$ cat config.mk
export PLATFORM = asap7
export DESIGN_NAME = truth_table_sequencer
export DESIGN_NICKNAME = d
export VERILOG_FILES = /design/src/rtl/truth_table_sequencer.sv
export SDC_FILE = /design/constraint.sdc
export NUM_CORES = 1
export LEC_CHECK = 0
export BUFFER_PORTS_ARGS = -buffer_cell BUFx2_ASAP7_75t_R
export CORE_MARGIN = 1
export CORE_UTILIZATION = 30
export CORNER = BC
export DETAILED_ROUTE_END_ITERATION = 7
export SLEW_MARGIN = 20
export SYNTH_ARGS = -nofsm -noshare
export SYNTH_HDL_FRONTEND = slang
export SYNTH_SLANG_ARGS = --single-unit
$ cat constraint.sdc
# times in ps, capacitances in fF
create_clock -name clk -period 207 [get_ports clk]
set_clock_uncertainty 5 [all_clocks]
set_input_delay 20.7 -clock clk [delete_from_list [all_inputs] [get_ports clk]]
set_output_delay 20.7 -clock clk [all_outputs]
set_load 5 [all_outputs]
$ cat src/rtl/truth_table_sequencer.sv
// Stimulus/capture sequencer for a 3-input gate: walks rows 000..111, samples the
// gate output after a settle interval and compares the captured word to EXPECTED.
module truth_table_sequencer #(
    parameter int unsigned SETTLE_CYCLES = 4,
    parameter logic [7:0]  EXPECTED      = 8'h4F
) (
    input  logic       clk,
    input  logic       reset,
    input  logic       start,
    input  logic       abort,
    input  logic       gate_out,
    output logic       in1,
    output logic       in2,
    output logic       in3,
    output logic       busy,
    output logic       done,
    output logic [7:0] table_word,
    output logic       match,
    output logic [7:0] mismatch
);

    localparam int unsigned ROW_W   = 3;
    localparam int unsigned COUNT_W = 8;
    localparam logic [COUNT_W-1:0] LAST_COUNT = COUNT_W'(SETTLE_CYCLES - 1);
    localparam logic [ROW_W-1:0]   LAST_ROW   = ROW_W'(7);

    typedef enum logic [1:0] {
        IDLE   = 2'd0,
        APPLY  = 2'd1,
        SAMPLE = 2'd2,
        DONE   = 2'd3
    } state_t;

    state_t             state, state_d;
    logic [ROW_W-1:0]   row, row_d;
    logic [COUNT_W-1:0] count, count_d;
    logic [7:0]         table_d;
    logic [7:0]         mismatch_d;
    logic               match_d;
    logic               drive_row_d;

    // State register; outputs are registered from the next-state values so they
    // line up with the state they belong to and never glitch.
    always_ff @(posedge clk) begin
        if (reset) begin
            state      <= IDLE;
            row        <= '0;
            count      <= '0;
            table_word <= '0;
            match      <= 1'b0;
            mismatch   <= '0;
            {in1, in2, in3} <= '0;
            busy       <= 1'b0;
            done       <= 1'b0;
        end else begin
            state      <= state_d;
            row        <= row_d;
            count      <= count_d;
            table_word <= table_d;
            match      <= match_d;
            mismatch   <= mismatch_d;
            {in1, in2, in3} <= drive_row_d ? row_d : ROW_W'(0);
            busy       <= drive_row_d;
            done       <= (state_d == DONE);
        end
    end

    // Next-state and next-value logic.
    always_comb begin
        state_d    = state;
        row_d      = row;
        count_d    = count;
        table_d    = table_word;
        match_d    = match;
        mismatch_d = mismatch;

        case (state)
            IDLE: begin
                if (start && !abort) begin
                    table_d    = '0;
                    match_d    = 1'b0;
                    mismatch_d = '0;
                    row_d      = '0;
                    count_d    = '0;
                    state_d    = APPLY;
                end
            end
            APPLY: begin
                if (abort) begin
                    state_d    = IDLE;
                    row_d      = '0;
                    count_d    = '0;
                    table_d    = '0;
                    match_d    = 1'b0;
                    mismatch_d = '0;
                end else begin
                    count_d = count + COUNT_W'(1);
                    if (count == LAST_COUNT) begin
                        state_d = SAMPLE;
                    end
                end
            end
            SAMPLE: begin
                if (abort) begin
                    state_d    = IDLE;
                    row_d      = '0;
                    count_d    = '0;
                    table_d    = '0;
                    match_d    = 1'b0;
                    mismatch_d = '0;
                end else begin
                    // Row 000 lands in the MSB to match the hex naming of gates.
                    table_d[LAST_ROW - row] = gate_out;
                    if (row == LAST_ROW) begin
                        state_d    = DONE;
                        match_d    = (table_d == EXPECTED);
                        mismatch_d = table_d ^ EXPECTED;
                    end else begin
                        row_d   = row + ROW_W'(1);
                        count_d = '0;
                        state_d = APPLY;
                    end
                end
            end
            DONE: begin
                state_d = IDLE;
            end
            default: begin
                state_d = IDLE;
            end
        endcase
    end

    assign drive_row_d = (state_d == APPLY) || (state_d == SAMPLE);

endmodule

==> reports/metrics.cfg, run 1 <==
[floorplan]
rows = 34
die_x_um = 11.52
pin_count = 27
floorplan.core_area_um2 = 86.75
start_util = 0.3134
die_area_um2 = 132.7
dieHeight_um = 11.52

[critical_path]
crit_required_ps = 233
r2r-start = state[0]$_SDFF_PP0_
cp-start-kind = flip-flop
r2r_cells = 6
worstSetupEndpointType = flip-flop
arrival_ps = 228
r2r-end = count[7]$_SDFFE_PP0P_
rrSetupSlack_ps = 5
cp_max_fo = 5
critical_path_class = reg -> reg

[placed_design]
placed_area_um2 = 31.59
place_ws_ps = 3.710
place_congestion = 0.5227
portBuffers = 26
dp_hpwl_um = 372.6
numPlacedInstances = 320

[clock_tree]
clk_latency_ps = 38
numCtsBuffers = 5
cts_buffer_depth = 2
cts_tree = built
cts-root-buf = BUFx2
ctsHtreeMaxLevel = 2
clk_pin_slew_worst_paths_ps = 24
cts_sinks = 35

[timing]
relSlewSlack = 0.8330
drv_slew = 0
worst_pin_slew_ps = 53.44
fin_ws_ps = 4.548
finalCritPeriodShare = 0.9780
timing.fmax_mhz = 4939
rsz0062_at_grt = no
setup_violations = 0
setup_tns_ps = 0
hold_slack_ps = 3.848
final_hold_viol_count = 0
period_needed_ps = 202.5

[logic_synthesis]
syn_inst = 223
syn_nets = 228
synth_cell_types = 32
ys_seq_elements = 35
yosys_warnings = 1
postSynthAreaPerCell_um2 = 0.1219
ys_seq_area_frac = 0.3753
synth.cell_area_um2 = 27.19

[drt]
routed_wl_um = 522
dr.first_iter.drc_count = 51
wl_per_cell_um = 1.582
drtPass1Iterations = 3
final_antenna_net_count = 0
via_per_inst = 5.876
vias = 1939
drc = 0

[global_routing]
grt_pass1_vias = 1781
grtUsageTotal = 0.04892
grt_pass1_wl_um = 837
grt-ovfl-total = 0
grt_max_degree = 20

[layout]
multi_input_area_um2 = 14.23
final_cells = 330
final_common_cell = INVx1
design_area_um2 = 32.53
area_growth_syn_to_layout_pct = 19.62
diodes = 0
n_fill_cell = 454
layout_common_cells = INVx1 (37), BUFx2 (34), DFFHQNx1 (33)
layout-drive-gt1-share = 0.3740
num-nets-final = 266
register_area_um2 = 10.24

[hold_path]
hold_path_end = busy$_SDFF_PP0_
min_from = abort
hold_path_depth = 3
hp-class = in -> reg

[status]
status = complete, no violations

[power]
power_per_cell_area_mw_per_mm2 = 13960
p_leak_uw = 0.02096
ir_worst_vdd_v = 0.002832

[run]
maxCapViolations = 0

[repair_timing]
action / CTS / global route
setup buffers: 0 / 1
endpoints found under the hold margin: 5 / 0
gates resized for setup: 0 / 2
endpoints found under the setup margin: 0 / 1
hold buffers: 1 / 0
[sequential cells by signal, summed over array words and instances, names as in the netlist]
name        cells
count           8
in1             1
in3             1
state           2
in2             1
match           1
done            1
mismatch        8
table_word      8
busy            1
row             3
[routing by layer]
layer,up-vias,track usage,wire length (um)
M7,-,0,0
M6,0,0,0
M5,0,0.01917,18
M4,19,0.02002,43
M3,78,0.08686,234
M2,1019,0.1147,224
M1,823,-,-
[worst max-delay path by stage]
stage | from | endpoint | cells after the start
detailed placement | state[0]$_SDFF_PP0_ | count[7]$_SDFFE_PP0P_ | 6
finish | state[0]$_SDFF_PP0_ | count[7]$_SDFFE_PP0P_ | 6
CTS | row[0]$_SDFF_PP0_ | match$_SDFFE_PP0P_ | 7
global placement | state[0]$_SDFF_PP0_ | count[7]$_SDFFE_PP0P_ | 6
floorplan | row[2]$_SDFF_PP0_ | count[7]$_SDFFE_PP0P_ | 6
global route | state[0]$_SDFF_PP0_ | count[7]$_SDFFE_PP0P_ | 6
[logic make-up after synthesis]
family,synth area share
AO/OA/AOI/OAI,0.2086
XOR/XNOR,0.02359
buffers and inverters,0.1019
flip-flops,0.3753
AND/OR/NAND/NOR,0.2906
[cell type report]
class | instances | share of cell area
tap | 68 | 0.06096
multi-input combinational | 136 | 0.4375
timing repair buffer | 45 | 0.1125
inverter | 38 | 0.05155
clock buffer | 8 | 0.02286
sequential | 35 | 0.3147
[report_power, final]
part	switching, uW	internal, uW
combinational	21.3	13.0
sequential	0.855	254
clock	87.3	77.3
[per-stage QoR]
stage | util | power, uW
after detailed placement | 0.3642 | 299.8
final | 0.3750 | 453.9
after global placement | 0.3642 | 299.7
after floorplan | - | 292.0
after global routing | 0.3750 | 467.9
after CTS | 0.3736 | 458.3
[Yosys cell counts]
library cell,n,area (um2)
OAI22x1,8,1.166
OR2x2,5,0.4374
AND2x2,14,1.225
OR3x1,12,1.050
DFFHQNx1,35,10.21
AO21x1,11,0.9623
AND4x2,1,0.1166
AOI211x1,1,0.1750
OR4x1,5,0.5103
OR4x2,1,0.1166
OA211x2,1,0.1166
AND5x1,1,0.1166
NOR2x1,20,1.750
AND4x1,3,0.3062
NAND2x1,4,0.3499
OR5x1,6,0.6998
AOI21x1,7,0.8165
XOR2x2,2,0.3208
INVx1,38,1.662
OAI21x1,4,0.4666
AND3x1,9,0.7873
AO221x1,1,0.1458
BUFx2,12,0.8748
AO22x1,1,0.1312
BUFx3,1,0.08748
OA21x2,10,1.021
OA22x2,3,0.4374
AND2x4,1,0.1458
NOR3x2,1,0.2916
BUFx6f,1,0.1458
XNOR2x2,2,0.3208
AO32x1,2,0.2333
[critical path, stage by stage, from the launching register on]
cell	delay (ps)
DFFHQNx1	50
BUFx3	19
AND4x2	14
OR4x2	35
OR5x1	32
XOR2x2	26
AND2x4	13
No activity file was read; power rests on OpenSTA's default activity.
==> inputs of run 2 (changes only) <==
- ABC_AREA: default -> 1
==> run 2 against run 1 <==
- first-iteration DRC count down 35%
- via count down 2.6%
- total power up 1.1%
- critical path depth up 1
- sequential share of layout area down 1.2 points
- die area up 6.4%
- clock power up 3%
- worst hold slack worse by 0.42 ps
- setup slack better by 18 ps
- global-route usage down 0.29 points
- combinational power down 3%
- maximum frequency up 9.5%
==> reports/metrics.cfg, run 2 <==
[status]
status = complete, no violations

[logic_synthesis]
ys_seq_elements = 35
syn_inst = 243
synth.top_cell.area_share = 0.3484
synth.cell_area_um2 = 29.29
synthArstFlopShare = 0
syn_nets = 248
yosys-top-cells-count = INVx1 (39), DFFHQNx1 (35), NAND2x1 (30)
synth.most_common_cell = INVx1
synth_cell_types = 27
synthTopCellsByArea = DFFHQNx1 (35%), NAND2x1 (9.0%), OAI21x1 (8.4%)
postSynthAreaPerCell_um2 = 0.1205
ys_seq_area_frac = 0.3484
yosys_warnings = 1
synth_top_cell_by_area = DFFHQNx1
synthFlopType = DFFHQNx1

[global_routing]
grt_max_degree = 21
grt_pass1_vias = 1769
grtUsageTotal = 0.04602
grt-ovfl-total = 0
grt_pass1_wl_um = 824

[placed_design]
place_congestion = 0.5263
portBuffers = 26
dp_hpwl_um = 394.3
place_ws_ps = 22.40

[timing]
final_hold_viol_count = 0
fin_ws_ps = 22.07
drv_slew = 0
setup_violations = 0
setup_tns_ps = 0
finalCritPeriodShare = 0.8934
relSlewSlack = 0.7953
period_needed_ps = 184.9
rsz0062_at_grt = no
timing.fmax_mhz = 5408
worst_pin_slew_ps = 65.52

[layout]
reg_top3 = count x8, mismatch x8, table_word x8
num-nets-final = 278
final_common_cell = INVx1
n_fill_cell = 479
layout-drive-gt1-share = 0.2810
area_growth_syn_to_layout_pct = 15.23
diodes = 0
layout_common_cells = INVx1 (39), DFFHQNx1 (35), BUFx2 (32)

[floorplan]
rows = 36
start_util = 0.3066
die_area_um2 = 141.2
die_x_um = 11.88
dieHeight_um = 11.88
pin_count = 27
floorplan.core_area_um2 = 95.53

[clock_tree]
cts-root-buf = BUFx2
cts_tree = built
cts_sinks = 35
cts_setup_buffers = 0
cts_resized = 0
ctsHtreeMaxLevel = 2
cts_buffer_depth = 2
numCtsBuffers = 5
cts_hold_buf = 1
clk_pin_slew_worst_paths_ps = 26
clk_latency_ps = 38

[run]
maxCapViolations = 0

[drt]
wl_per_cell_um = 1.448
wl_m4_um = 40
dr.first_iter.drc_count = 33
vias = 1889
m3_length_um = 221
routed_wl_um = 501
final_antenna_net_count = 0
drtPass1Iterations = 3
drc = 0
via_per_inst = 5.460
routedLengthm2_um = 222

[power]
p_leak_uw = 0.02157
netSwitchingPower_uw = 115.4
ir_worst_vdd_v = 0.003644
clkPwrFrac = 0.370
power_per_cell_area_mw_per_mm2 = 13600
sw_frac_of_total = 0.2513
intPower_uw = 343.6
comb_power_share = 0.073
seq_power_share = 0.557

[critical_path]
cp-start-kind = flip-flop
cp_max_fo = 10
critical_path_class = reg -> reg
worstSetupEndpointType = flip-flop
crit_required_ps = 232
arrival_ps = 210

[hold_path]
hp-class = in -> reg

## run 2: cell count changes after synthesis, moves of 8 or more
cell and delta:
OAI22x1 -8, NAND2x1 +26, OR3x1 -11, OAI21x1 +17, AO21x1 +8, OA21x2 -10, AOI21x1 +10
## run 2: worst paths after layout
check	start	endpoint	slack (ps)	cells past startpoint
setup / recovery	row[0]$_SDFF_PP0_	in1$_SDFF_PP0_	22	7
hold reg to reg	mismatch[5]$_SDFFE_PP0P_	mismatch[5]$_SDFFE_PP0P_	39	3
setup reg to reg	row[0]$_SDFF_PP0_	in1$_SDFF_PP0_	22	7
hold / removal	reset	row[0]$_SDFF_PP0_	3	3
## run 2: layout make-up
type	count	area [um2]	share of cell area
Clock inverter	1	0.07290	0.002160
Inverter	44	2.085	0.06177
Clock buffer	7	0.7144	0.02117
Tap cell	72	2.100	0.06220
Sequential cell	35	10.21	0.3024
Multi-Input combinational cell	152	15.85	0.4695
Timing Repair Buffer	35	2.726	0.08078
## run 2: critical path, cell delays in order, from the launching register on
cell      delay (ps)
DFFHQNx1          53
NOR2x2            21
NAND2x2           16
INVx3              7
NAND2x2           22
INVx6             14
AO21x2            27
NOR2x1             9
## run 2: cell families (layout without fill, tap and decap cells)
group | Yosys count | count (layout) | share of synthesized area
AND/OR/NAND/NOR | 87 | 87 | 0.2957
AO/OA/AOI/OAI | 61 | 61 | 0.2235
buffers and inverters | 56 | 87 | 0.1105
flip-flops | 35 | 35 | 0.3484
XOR/XNOR | 4 | 4 | 0.02190
## run 2: layer usage
metal | up-vias | track usage | part of all wire
M7 | - | 0 | 0
M6 | 0 | 0 | 0
M5 | 0 | 0.01557 | 0.032
M4 | 16 | 0.01677 | 0.080
M3 | 60 | 0.08426 | 0.44
M2 | 996 | 0.1096 | 0.44
M1 | 817 | - | -
## run 2: power groups by stage
stage | registers (uW) | logic [uW] | clock network, uW
5_1_grt | 256 | 34.9 | 181
3_3_place_gp | 266 | 33.4 | 0
2_1_floorplan | 266 | 27.6 | 0
3_5_place_dp | 266 | 33.2 | 0
4_1_cts | 256 | 33.7 | 173
6_report | 256 | 33.3 | 170
## run 2: through the flow
stage | cells | util | area [um2] | hold WS [ps] | total power (uW)
floorplan | 243 | - | 29.29 | 23.26 | 293.8
global placement | 337 | 0.3443 | 32.89 | 35.60 | 299.6
detailed placement | 337 | 0.3443 | 32.89 | 34.43 | 299.4
CTS | 346 | 0.3533 | 33.75 | 2.404 | 462.6
global route | 346 | 0.3533 | 33.75 | 1.616 | 472.4
finish | 346 | 0.3533 | 33.75 | 3.432 | 459.0
==> inputs of run 3 (changes only) <==
- CELL_PAD_IN_SITES_DETAIL_PLACEMENT: default -> 0
- CELL_PAD_IN_SITES_GLOBAL_PLACEMENT: default -> 1
- CORE_ASPECT_RATIO: default -> 0.9
- PLACE_DENSITY_LB_ADDON: default -> 0.1
==> run 3 against run 2 <==
- register-to-register slack got worse by 2 ps
- largest power group unchanged
- maximum frequency down 1.3%
- clock power increased by 29%
- routed wire length is 13% higher
- core utilization is 0.51 points higher
- count of clock-buffer cells in the layout increased by 1
- final cell count down 0.29%
- worst hold slack improved by 5.4 ps
- critical path type unchanged
- sequential share of layout area decreased by 0.32 points
- highest routed layer unchanged
==> reports/metrics.cfg, run 3 (synthesis results as in run 2) <==
[global_routing]
grt_pass1_wl_um = 917
globalRoutem4Util = 0.02009
grtUsageTotal = 0.05254
top_usage_layer = M2
grt_pass1_vias = 1864
grt_util_m2 = 0.1304
grt_max_degree = 15
use_m3 = 0.09268
grt-ovfl-total = 0

[clock_tree]
cts-root-buf = BUFx2
clk_latency_ps = 39
clk_pin_slew_worst_paths_ps = 26
ctsHtreeMaxLevel = 2
cts_tree = built
numCtsBuffers = 5
cts_buffer_depth = 2
cts_sinks = 35
cts_resized = 0

[critical_path]
cp-start-kind = flip-flop
critical_path_class = reg -> reg
cp_slowest_cell = DFFHQNx1
arrival_ps = 221
crit_chain = INVx1 > OR4x1 > NAND2x2 > NAND2x1 > BUFx3 > AO21x1 > AND2x2
crit_required_ps = 240
worstSetupEndpointType = flip-flop
cp_max_fo = 14
cpPeakStageDelay_ps = 44

[drt]
final_antenna_net_count = 0
drc = 0
drtPass1Iterations = 3
vias = 1921
wl_per_cell_um = 1.635
m3_length_um = 245
via_per_inst = 5.568
dr.first_iter.drc_count = 10
routed_wl_um = 564
wl_m4_um = 35
routedLengthm2_um = 269

[floorplan]
rows = 34
dieHeight_um = 11.37
pin_count = 27
die_area_um2 = 141.2
floorplan.core_area_um2 = 95.18
start_util = 0.3077
die_x_um = 12.42

[layout]
fin_util = 0.3585
diodes = 0
num-nets-final = 281
reg_top3 = count x8, mismatch x8, table_word x8
design_area_um2 = 34.12
layout-drive-gt1-share = 0.2888
layout_common_cells = INVx1 (39), DFFHQNx1 (35), BUFx2 (32)
area_growth_syn_to_layout_pct = 16.48
n_fill_cell = 500
final_common_cell = INVx1

[run]
maxCapViolations = 0

[timing]
hold_slack_ps = 8.861
finalCritPeriodShare = 0.9050
final_hold_viol_count = 0
timing.fmax_mhz = 5338
relSlewSlack = 0.7903
period_needed_ps = 187.3
setup_tns_ps = 0
drv_slew = 0
worst_pin_slew_ps = 67.10
setup_violations = 0
rsz0062_at_grt = no

[placed_design]
portBuffers = 26
placed_area_um2 = 32.98
dp_hpwl_um = 444.3
place_congestion = 0.5091

[status]
status = complete, no violations

[power]
ir_worst_vdd_v = 0.004512
p_leak_uw = 0.02215
power_per_cell_area_mw_per_mm2 = 14910

[hold_path]
hp-class = in -> reg

## run 3: cell types whose count changed in the layout (fill, tap and decap cells not counted), sizes merged
cell  before  now
BUF       42   46
INV       45   44
## run 3: what timing repair did
item / CTS / global route
hold endpoints to repair: 7 / 0
endpoints found under the setup margin: 0 / 0
setup buffers: 0 / 0
hold buffers: 1 / 0
## run 3: power breakdown
part           switching, uW  leakage, uW  internal (uW)
logic                   23.9       0.0155           9.77
registers               1.25      0.00577            255
clock network           88.9     0.000902            130
total                    114       0.0222            395
## run 3: per-layer routing
metal | up-vias | part of all wire
M1 | 823 | -
M2 | 1023 | 0.48
M3 | 57 | 0.43
M4 | 18 | 0.062
M5 | 0 | 0.025
M6 | 0 | 0
M7 | - | 0
## run 3: final cells by class
type	count	area, um2	share of cell area
flip-flops and latches	35	10.21	0.2991
inverters	44	2.085	0.06111
clock buffers	8	1.064	0.03120
multi-input cells	152	15.85	0.4645
repair buffers	38	2.931	0.08590
well taps	68	1.983	0.05812
## run 3: worst paths after layout
path / start / to / slack (ps) / cells past startpoint
setup / recovery: state[1]$_SDFF_PP0_ / table_word[4]$_SDFFE_PP0P_ / 20 / 7
hold reg to reg: mismatch[4]$_SDFFE_PP0P_ / mismatch[4]$_SDFFE_PP0P_ / 39 / 3
setup reg to reg: state[1]$_SDFF_PP0_ / table_word[4]$_SDFFE_PP0P_ / 20 / 7
hold / removal: reset / count[6]$_SDFFE_PP0P_ / 9 / 3
## run 3: through the flow
step | cells | total power, uW | worst slack [ps]
floorplan | 243 | 293.8 | 30.99
global placement | 336 | 300.3 | 21.24
detailed placement | 336 | 300.1 | 18.63
CTS | 345 | 515.2 | 19.90
global route | 345 | 524.4 | 14.30
finish | 345 | 508.6 | 19.67
## run 3: worst max-delay path, delay by kind of cell, from the launching register on
family                 cells  cell delay [ps]
DFF                        1               44
buffers and inverters      2               39
AOI/OAI and AO/OA          1               22
and+or+nand+nor            4               75
